--- src/rtl/branch_tag_allocator_pkg.sv ---
// Shared types and helpers for the branch tag allocator.
//   B_MASK_WIDTH   : number of branch-stack slots (bits in a b_mask)
//   DISPATCH_WIDTH : dispatch lanes per cycle, lane 0 is oldest
//   b_mask_t       : one bit per branch-stack slot
//   free_cnt_t     : wide enough to hold 0..B_MASK_WIDTH
package branch_tag_allocator_pkg;

  localparam int B_MASK_WIDTH   = 4;
  localparam int DISPATCH_WIDTH = 2;
  localparam int FREE_CNT_WIDTH = $clog2(B_MASK_WIDTH + 1);

  typedef logic [B_MASK_WIDTH-1:0]   b_mask_t;
  typedef logic [FREE_CNT_WIDTH-1:0] free_cnt_t;

  localparam b_mask_t B_MASK_ONE = b_mask_t'(1);

  // True when exactly one bit of v is set.
  function automatic logic is_onehot(input b_mask_t v);
    return (v != '0) && ((v & (v - B_MASK_ONE)) == '0);
  endfunction

  // Number of set bits in v.
  function automatic free_cnt_t count_ones(input b_mask_t v);
    free_cnt_t n;
    n = '0;
    for (int i = 0; i < B_MASK_WIDTH; i++) begin
      n = n + free_cnt_t'(v[i]);
    end
    return n;
  endfunction

endpackage

--- src/rtl/branch_tag_allocator_checker.sv ---
// Flags illegal resolve-bus inputs; the allocator treats them as no-ops.
//   clock, reset  : allocator clock / synchronous reset
//   b_mm_resolve  : resolve tag bus
//   b_mm_mispred  : resolve mispredict flag
//   b_mask_q      : allocator's registered live mask
module branch_tag_allocator_checker
  import branch_tag_allocator_pkg::*;
(
  input logic                    clock,
  input logic                    reset,
  input logic [B_MASK_WIDTH-1:0] b_mm_resolve,
  input logic                    b_mm_mispred,
  input logic [B_MASK_WIDTH-1:0] b_mask_q
);

  // Resolve must name exactly one allocated slot; mispredict needs a resolve.
  always @(posedge clock) begin
    if (reset) begin
    end else if (b_mm_resolve != '0) begin
      a_resolve_onehot: assert (is_onehot(b_mm_resolve));
      a_resolve_live:   assert ((b_mm_resolve & b_mask_q) != '0);
    end else begin
      a_mispred_needs_resolve: assert (!b_mm_mispred);
    end
  end

endmodule

--- src/rtl/branch_tag_allocator_free_slot_picker.sv ---
// Combinational in-order slot picker.
// Each requesting lane takes the lowest free index not already taken by an
// older lane. Once a requesting lane fails to get a slot, every younger lane
// is refused too, so grants always form an in-order prefix of the requests.
//   free_vec : 1 = slot available
//   req      : per-lane request, lane 0 oldest
//   grant    : per-lane grant
//   tag      : one-hot slot per granted lane, 0 for ungranted lanes
module branch_tag_allocator_free_slot_picker #(
  parameter int N = 4,
  parameter int L = 2
) (
  input  logic [N-1:0]        free_vec,
  input  logic [L-1:0]        req,
  output logic [L-1:0]        grant,
  output logic [L-1:0][N-1:0] tag
);

  logic [N-1:0] remaining;
  logic [N-1:0] lowest;
  logic         chain_ok;

  // Walk the lanes oldest-first, peeling the lowest set bit off the free vector.
  always_comb begin
    grant     = '0;
    tag       = '0;
    remaining = free_vec;
    lowest    = '0;
    chain_ok  = 1'b1;
    for (int i = 0; i < L; i++) begin
      // x & -x isolates the lowest set bit
      lowest = remaining & (~remaining + {{(N-1){1'b0}}, 1'b1});
      if (req[i] && chain_ok && (remaining != '0)) begin
        grant[i]  = 1'b1;
        tag[i]    = lowest;
        remaining = remaining & ~lowest;
      end else if (req[i]) begin
        chain_ok = 1'b0;
      end else begin
        chain_ok = chain_ok;
      end
    end
  end

endmodule

--- src/rtl/branch_tag_allocator.sv ---
// Branch-mask owner for the OoO core.
// Grants one-hot branch-stack tags to dispatching branches in program order,
// produces each lane's b_mask, frees slots on resolve and squashes younger
// slots on mispredict.
//   clock, reset   : clock, synchronous active-high reset
//   branch_req     : lane i holds a branch needing a tag
//   branch_grant   : lane i granted this cycle (combinational)
//   branch_tag     : one-hot tag per granted lane, 0 otherwise
//   lane_b_mask    : b_mask carried by lane i's instruction
//   b_mm_resolve   : one-hot resolving tag, 0 = none
//   b_mm_mispred   : resolving branch mispredicted
//   next_b_mask    : mask after this cycle's frees and grants
//   b_mask         : registered live mask
//   free_count     : registered number of free slots
//   stall          : some requesting lane was not granted
module branch_tag_allocator
  import branch_tag_allocator_pkg::*;
(
  input  logic                                         clock,
  input  logic                                         reset,
  input  logic [DISPATCH_WIDTH-1:0]                    branch_req,
  output logic [DISPATCH_WIDTH-1:0]                    branch_grant,
  output logic [DISPATCH_WIDTH-1:0][B_MASK_WIDTH-1:0]  branch_tag,
  output logic [DISPATCH_WIDTH-1:0][B_MASK_WIDTH-1:0]  lane_b_mask,
  input  logic [B_MASK_WIDTH-1:0]                      b_mm_resolve,
  input  logic                                         b_mm_mispred,
  output logic [B_MASK_WIDTH-1:0]                      next_b_mask,
  output logic [B_MASK_WIDTH-1:0]                      b_mask,
  output logic [FREE_CNT_WIDTH-1:0]                    free_count,
  output logic                                         stall
);

  b_mask_t   b_mask_q, b_mask_d;
  b_mask_t   dep_q [B_MASK_WIDTH];
  b_mask_t   dep_d [B_MASK_WIDTH];
  free_cnt_t free_count_q, free_count_d;

  logic                      resolve_valid;
  logic                      mispred_eff;
  logic                      correct_eff;
  b_mask_t                   clear_mask;
  b_mask_t                   avail;
  b_mask_t                   granted_tags;
  logic [DISPATCH_WIDTH-1:0] pick_req;

  // Illegal resolves (multi-hot, unallocated tag) are ignored entirely.
  assign resolve_valid = is_onehot(b_mm_resolve) && ((b_mm_resolve & b_mask_q) != '0);
  assign mispred_eff   = resolve_valid && b_mm_mispred;
  assign correct_eff   = resolve_valid && !b_mm_mispred;

  // Slots leaving this cycle: the resolved tag, plus on a mispredict every
  // slot that was allocated while the resolved tag was live.
  always_comb begin
    clear_mask = '0;
    if (resolve_valid) begin
      clear_mask = b_mm_resolve;
      for (int k = 0; k < B_MASK_WIDTH; k++) begin
        if (mispred_eff && ((dep_q[k] & b_mm_resolve) != '0)) begin
          clear_mask[k] = 1'b1;
        end else begin
          clear_mask[k] = clear_mask[k];
        end
      end
    end else begin
      clear_mask = '0;
    end
  end

  assign avail = b_mask_q & ~clear_mask;

  // The mispredict squashes the whole dispatch group, so nothing is granted.
  // Picking from b_mask_q (not avail) keeps freed tags out of reuse for a cycle.
  assign pick_req = mispred_eff ? '0 : branch_req;

  branch_tag_allocator_free_slot_picker #(
    .N (B_MASK_WIDTH),
    .L (DISPATCH_WIDTH)
  ) u_picker (
    .free_vec (~b_mask_q),
    .req      (pick_req),
    .grant    (branch_grant),
    .tag      (branch_tag)
  );

  // Each lane sees the live mask plus the tags of older granted lanes.
  always_comb begin
    granted_tags = '0;
    lane_b_mask  = '0;
    for (int i = 0; i < DISPATCH_WIDTH; i++) begin
      lane_b_mask[i] = avail | granted_tags;
      granted_tags   = granted_tags | branch_tag[i];
    end
    next_b_mask = avail | granted_tags;
  end

  assign stall = !mispred_eff && ((branch_req & ~branch_grant) != '0);

  // Next live mask and free count.
  always_comb begin
    b_mask_d     = next_b_mask;
    free_count_d = free_cnt_t'(B_MASK_WIDTH) - count_ones(next_b_mask);
  end

  // Dependency update: newly granted slots record their lane mask, freed
  // slots forget everything, and a correct resolve drops its bit everywhere.
  always_comb begin
    for (int k = 0; k < B_MASK_WIDTH; k++) begin
      if (correct_eff) begin
        dep_d[k] = dep_q[k] & ~b_mm_resolve;
      end else begin
        dep_d[k] = dep_q[k];
      end
      if (clear_mask[k]) begin
        dep_d[k] = '0;
      end else begin
        dep_d[k] = dep_d[k];
      end
      for (int i = 0; i < DISPATCH_WIDTH; i++) begin
        if (branch_tag[i][k]) begin
          dep_d[k] = lane_b_mask[i];
        end else begin
          dep_d[k] = dep_d[k];
        end
      end
    end
  end

  // State registers; reset discards every outstanding tag.
  always_ff @(posedge clock) begin
    if (reset) begin
      b_mask_q     <= '0;
      free_count_q <= free_cnt_t'(B_MASK_WIDTH);
      for (int k = 0; k < B_MASK_WIDTH; k++) begin
        dep_q[k] <= '0;
      end
    end else begin
      b_mask_q     <= b_mask_d;
      free_count_q <= free_count_d;
      for (int k = 0; k < B_MASK_WIDTH; k++) begin
        dep_q[k] <= dep_d[k];
      end
    end
  end

  assign b_mask     = b_mask_q;
  assign free_count = free_count_q;

  branch_tag_allocator_checker u_checker (
    .clock        (clock),
    .reset        (reset),
    .b_mm_resolve (b_mm_resolve),
    .b_mm_mispred (b_mm_mispred),
    .b_mask_q     (b_mask_q)
  );

endmodule
--- config.mk ---
export PLATFORM = ihp-sg13g2
export DESIGN_NAME = branch_tag_allocator
export DESIGN_NICKNAME = d
export VERILOG_FILES = /design/src/rtl/branch_tag_allocator_pkg.sv /design/src/rtl/branch_tag_allocator_checker.sv /design/src/rtl/branch_tag_allocator_free_slot_picker.sv /design/src/rtl/branch_tag_allocator.sv
export SDC_FILE = /design/constraint.sdc
export NUM_CORES = 1
export LEC_CHECK = 0
export ABC_CLOCK_PERIOD_IN_PS = 2100
export BUFFER_PORTS_ARGS = -buffer_cell sg13g2_buf_2
export CAP_MARGIN = 25
export CORE_ASPECT_RATIO = 0.8
export CORE_MARGIN = 22
export CORE_UTILIZATION = 40
export CTS_BUF_LIST = sg13g2_buf_4 sg13g2_buf_8
export CTS_CLUSTER_SIZE = 5
export DETAILED_ROUTE_END_ITERATION = 12
export SETUP_SLACK_MARGIN = 0.5
export SLEW_MARGIN = 20
export SYNTH_ARGS = -nofsm -noshare
export SYNTH_HDL_FRONTEND = slang
export SYNTH_HIERARCHICAL = 1
export SYNTH_SLANG_ARGS = --single-unit
--- constraint.sdc ---
create_clock -name clock -period 2.1 [get_ports clock]
set_input_delay 0.21 -clock clock [delete_from_list [all_inputs] [get_ports clock]]
set_output_delay 0.21 -clock clock [all_outputs]
set_load 0.005 [all_outputs]
==> impl_metrics.env <==
export IMPL_synth_top_area_frac=0.308
export IMPL_ys_flop_type="dfrbpq_1"
export IMPL_wl_per_cell_um=24.6
export IMPL_clk_latency_ps=190
export IMPL_dp_hpwl_um=6330
export IMPL_num_rows=20
export IMPL_setup_viol=0
export IMPL_final_antenna_net_count=0
export IMPL_synth_common_cells="inv_1, o21ai_1, dfrbpq_1"
export IMPL_tns_ps=0
export IMPL_yosysWarningCount=4
export IMPL_start_util=0.412
export IMPL_avgSynthCellArea_um2=12.7
export IMPL_diodes=0
export IMPL_grt_ovfl_total=0
export IMPL_tap_cells=0
export IMPL_cpMostUsedCell="or2_1"
export IMPL_synth_area_um2=3020
export IMPL_grt_pass1_vias=2197
export IMPL_clock_sinks=19
export IMPL_grt_max_degree=9
export IMPL_die_area_um2=17200
export IMPL_port_buffers=38
export IMPL_root_buffer="buf_4"
export IMPL_critPathMaxStageDelay_ps=190
export IMPL_worst_slack_ps=223
export IMPL_layout_drive_gt1_share=0.282
export IMPL_routabilityCongestion=0.508
export IMPL_path_buf_inv=2
export IMPL_numCtsBuffers=5
export IMPL_first_pass_iters=4
export IMPL_max_slew_margin_rel=0.877
export IMPL_hp_class="in2reg"
export IMPL_drc_errors=0
export IMPL_antenna_found_initial=0
export IMPL_top_level_ports=39
export IMPL_area_growth_pct=49.6
export IMPL_clk_pin_slew_ps=50
export IMPL_fmaxAchievable_mhz=533
export IMPL_outcome="complete, no violations"
export IMPL_cts_tree="built"
export IMPL_synthTopCellsByArea="dfrbpq_1, o21ai_1, a221oi_1"
export IMPL_ys_seq_area_frac=0.308
export IMPL_worstPathArrival_ps=1670
export IMPL_die_h_um=122
export IMPL_hold_viol=0
export IMPL_crit_type="reg2out"
export IMPL_fin_nets=397
export IMPL_syn_instance_count=238
export IMPL_cp_required_ps=1890
export IMPL_synth_most_common_cell="inv_1"
export IMPL_endpoint_kind="primary output"
export IMPL_grt_pass1_wl_um=14200
export IMPL_ys_seq_elements=19
export IMPL_routed_wl_um=9530
export IMPL_clockBufferDepth=2
export IMPL_path_cells="nor2b_2 -> a21oi_1 -> o21ai_1 -> nand2_2 -> and2_2 -> xor2_1 -> nor2_1 -> or2_1 -> and3_2 -> or2_1 -> nor3_2 -> inv_1 -> buf_2"
export IMPL_reg2reg_depth=15
export IMPL_min_path_cells=2
export IMPL_regArea_um2=938
export IMPL_holdWs_ps=188
export IMPL_final_min_clock_period_ps=1880
export IMPL_die_w_um=141
export IMPL_skew_ps=6.46
export IMPL_core_area_um2=7330
export IMPL_worstMarginPinSlew_ps=308
export IMPL_crit_path_top_delay_cell="dfrbpq_2"
export IMPL_power_mw=1.24
export IMPL_n_fill_cell=417
export IMPL_slew_violations=0
export IMPL_cp_start_kind="flip-flop"
export IMPL_leakagePower_nw=203
export IMPL_multi_input_area_um2=1910
export IMPL_ys_types=34
export IMPL_fin_crit_sh=0.894
export IMPL_cap_violations=0
export IMPL_max_vdd_ir_drop_mv=4.17
export IMPL_h_tree_depth=2
export IMPL_drt_iter0_markers=212
export IMPL_power_density_nw_per_um2=273
export IMPL_path_depth=13
export IMPL_vias_per_cell=5.88
export IMPL_crit_family="simple AND/OR/NAND/NOR gates"
export IMPL_track_usage=0.0751
export IMPL_vias=2274
export IMPL_place_ws_ps=120
export IMPL_crit_fanout=5
export IMPL_rsz0062_at_grt="true"
export IMPL_yosysTopAreaCell="dfrbpq_1"
export IMPL_drv_fanout=0
worst paths after layout:
check                            startpoint  slack, ps        endpoint
worst min-delay path                  reset        190     dep_q[0][3]
worst min register to register  dep_q[0][3]        300     dep_q[0][3]
worst max register to register    b_mask[2]        250   free_count[0]
worst max-delay path              b_mask[2]        220  next_b_mask[2]
where the power goes:
| part | internal, mW | switching (mW) |
|---|---|---|
| sequential | 0.537 | 0.0123 |
| combinational | 0.248 | 0.256 |
| clock | 0.0892 | 0.0929 |
worst register-to-register path, stage by stage (launching register included):
cell and delay (ps):
dfrbpq_2 190, nor2b_2 110, a21oi_1 70, o21ai_1 160, nand2_2 70, and2_2 110
xor2_1 100, nor2_1 60, or2_1 100, and3_2 100, or2_1 120, nor3_2 130
buf_2 130, xor2_1 130, xnor2_1 110, nor2_1 40
per-layer routing:
layer / share of wire / vias up / track usage / routed length (µm)
Metal5: 0 / - / 0 / 0
Metal4: 0.067 / 0 / 0.00113 / 642
Metal3: 0.45 / 112 / 0.120 / 4280
Metal2: 0.48 / 1028 / 0.188 / 4610
Metal1: - / 1134 / - / -
repair_timing:
item | CTS | global route
hold buffers | 0 | 0
cloned | 0 | 0
setup endpoints to repair | 29 | 41
pin swaps | 24 | 34
setup buffers | 60 | 17
resized for setup | 33 | 25
layout make-up:
cell class / count / share of cell area
Clock buffer: 5 / 0.0160
Clock inverter: 1 / 0.00120
Inverter: 29 / 0.0377
Multi-Input combinational cell: 181 / 0.422
Sequential cell: 19 / 0.207
Tie cell: 19 / 0.0305
Timing Repair Buffer: 133 / 0.286
cells by family after synthesis:
family | synth area share
buffers and inverters | 0.0834
flip-flops | 0.308
other | 0.00240
AO/OA/AOI/OAI | 0.255
XOR/XNOR | 0.0192
AND/OR/NAND/NOR | 0.332
stage by stage:
stage,cells,utilization,cell area [µm²]
3_5_place_dp,304,0.485,3560
3_3_place_gp,304,0.485,3560
6_report,387,0.617,4520
2_1_floorplan,256,-,3180
4_1_cts,370,0.583,4270
5_1_grt,387,0.617,4520
flip-flops by register name (all words and copies together) (netlist names):
register	cells
b_mask	4
dep_q	12
free_count	3
placed cells by master (no fill, tap or decap), types with 3 or more instances in the layout:
cell | synthesis | routed
tiehi | 1 | 19
nor2b_1 | 6 | 5
nand3b_1 | 3 | 3
o21ai_1 | 23 | 23
nor2b_2 | 2 | 3
and2_1 | 9 | 7
buf_1 | 3 | 67
nand4_1 | 4 | 4
dfrbpq_2 | 0 | 4
nor2_1 | 18 | 10
buf_2 | 2 | 52
a21o_1 | 11 | 11
buf_4 | 2 | 7
nor2_2 | 0 | 8
nand2_1 | 10 | 8
a22oi_1 | 6 | 6
and3_1 | 5 | 3
a21oi_2 | 1 | 4
dfrbpq_1 | 19 | 15
nor3_2 | 3 | 3
nand2b_1 | 6 | 6
inv_1 | 28 | 25
a21oi_1 | 17 | 14
inv_2 | 1 | 4
buf_8 | 1 | 11
nand3_1 | 12 | 12
a221oi_1 | 13 | 13
and2_2 | 1 | 3
or2_1 | 10 | 8
nor3_1 | 12 | 12
Note: power is estimated with default switching activity, not from simulation.
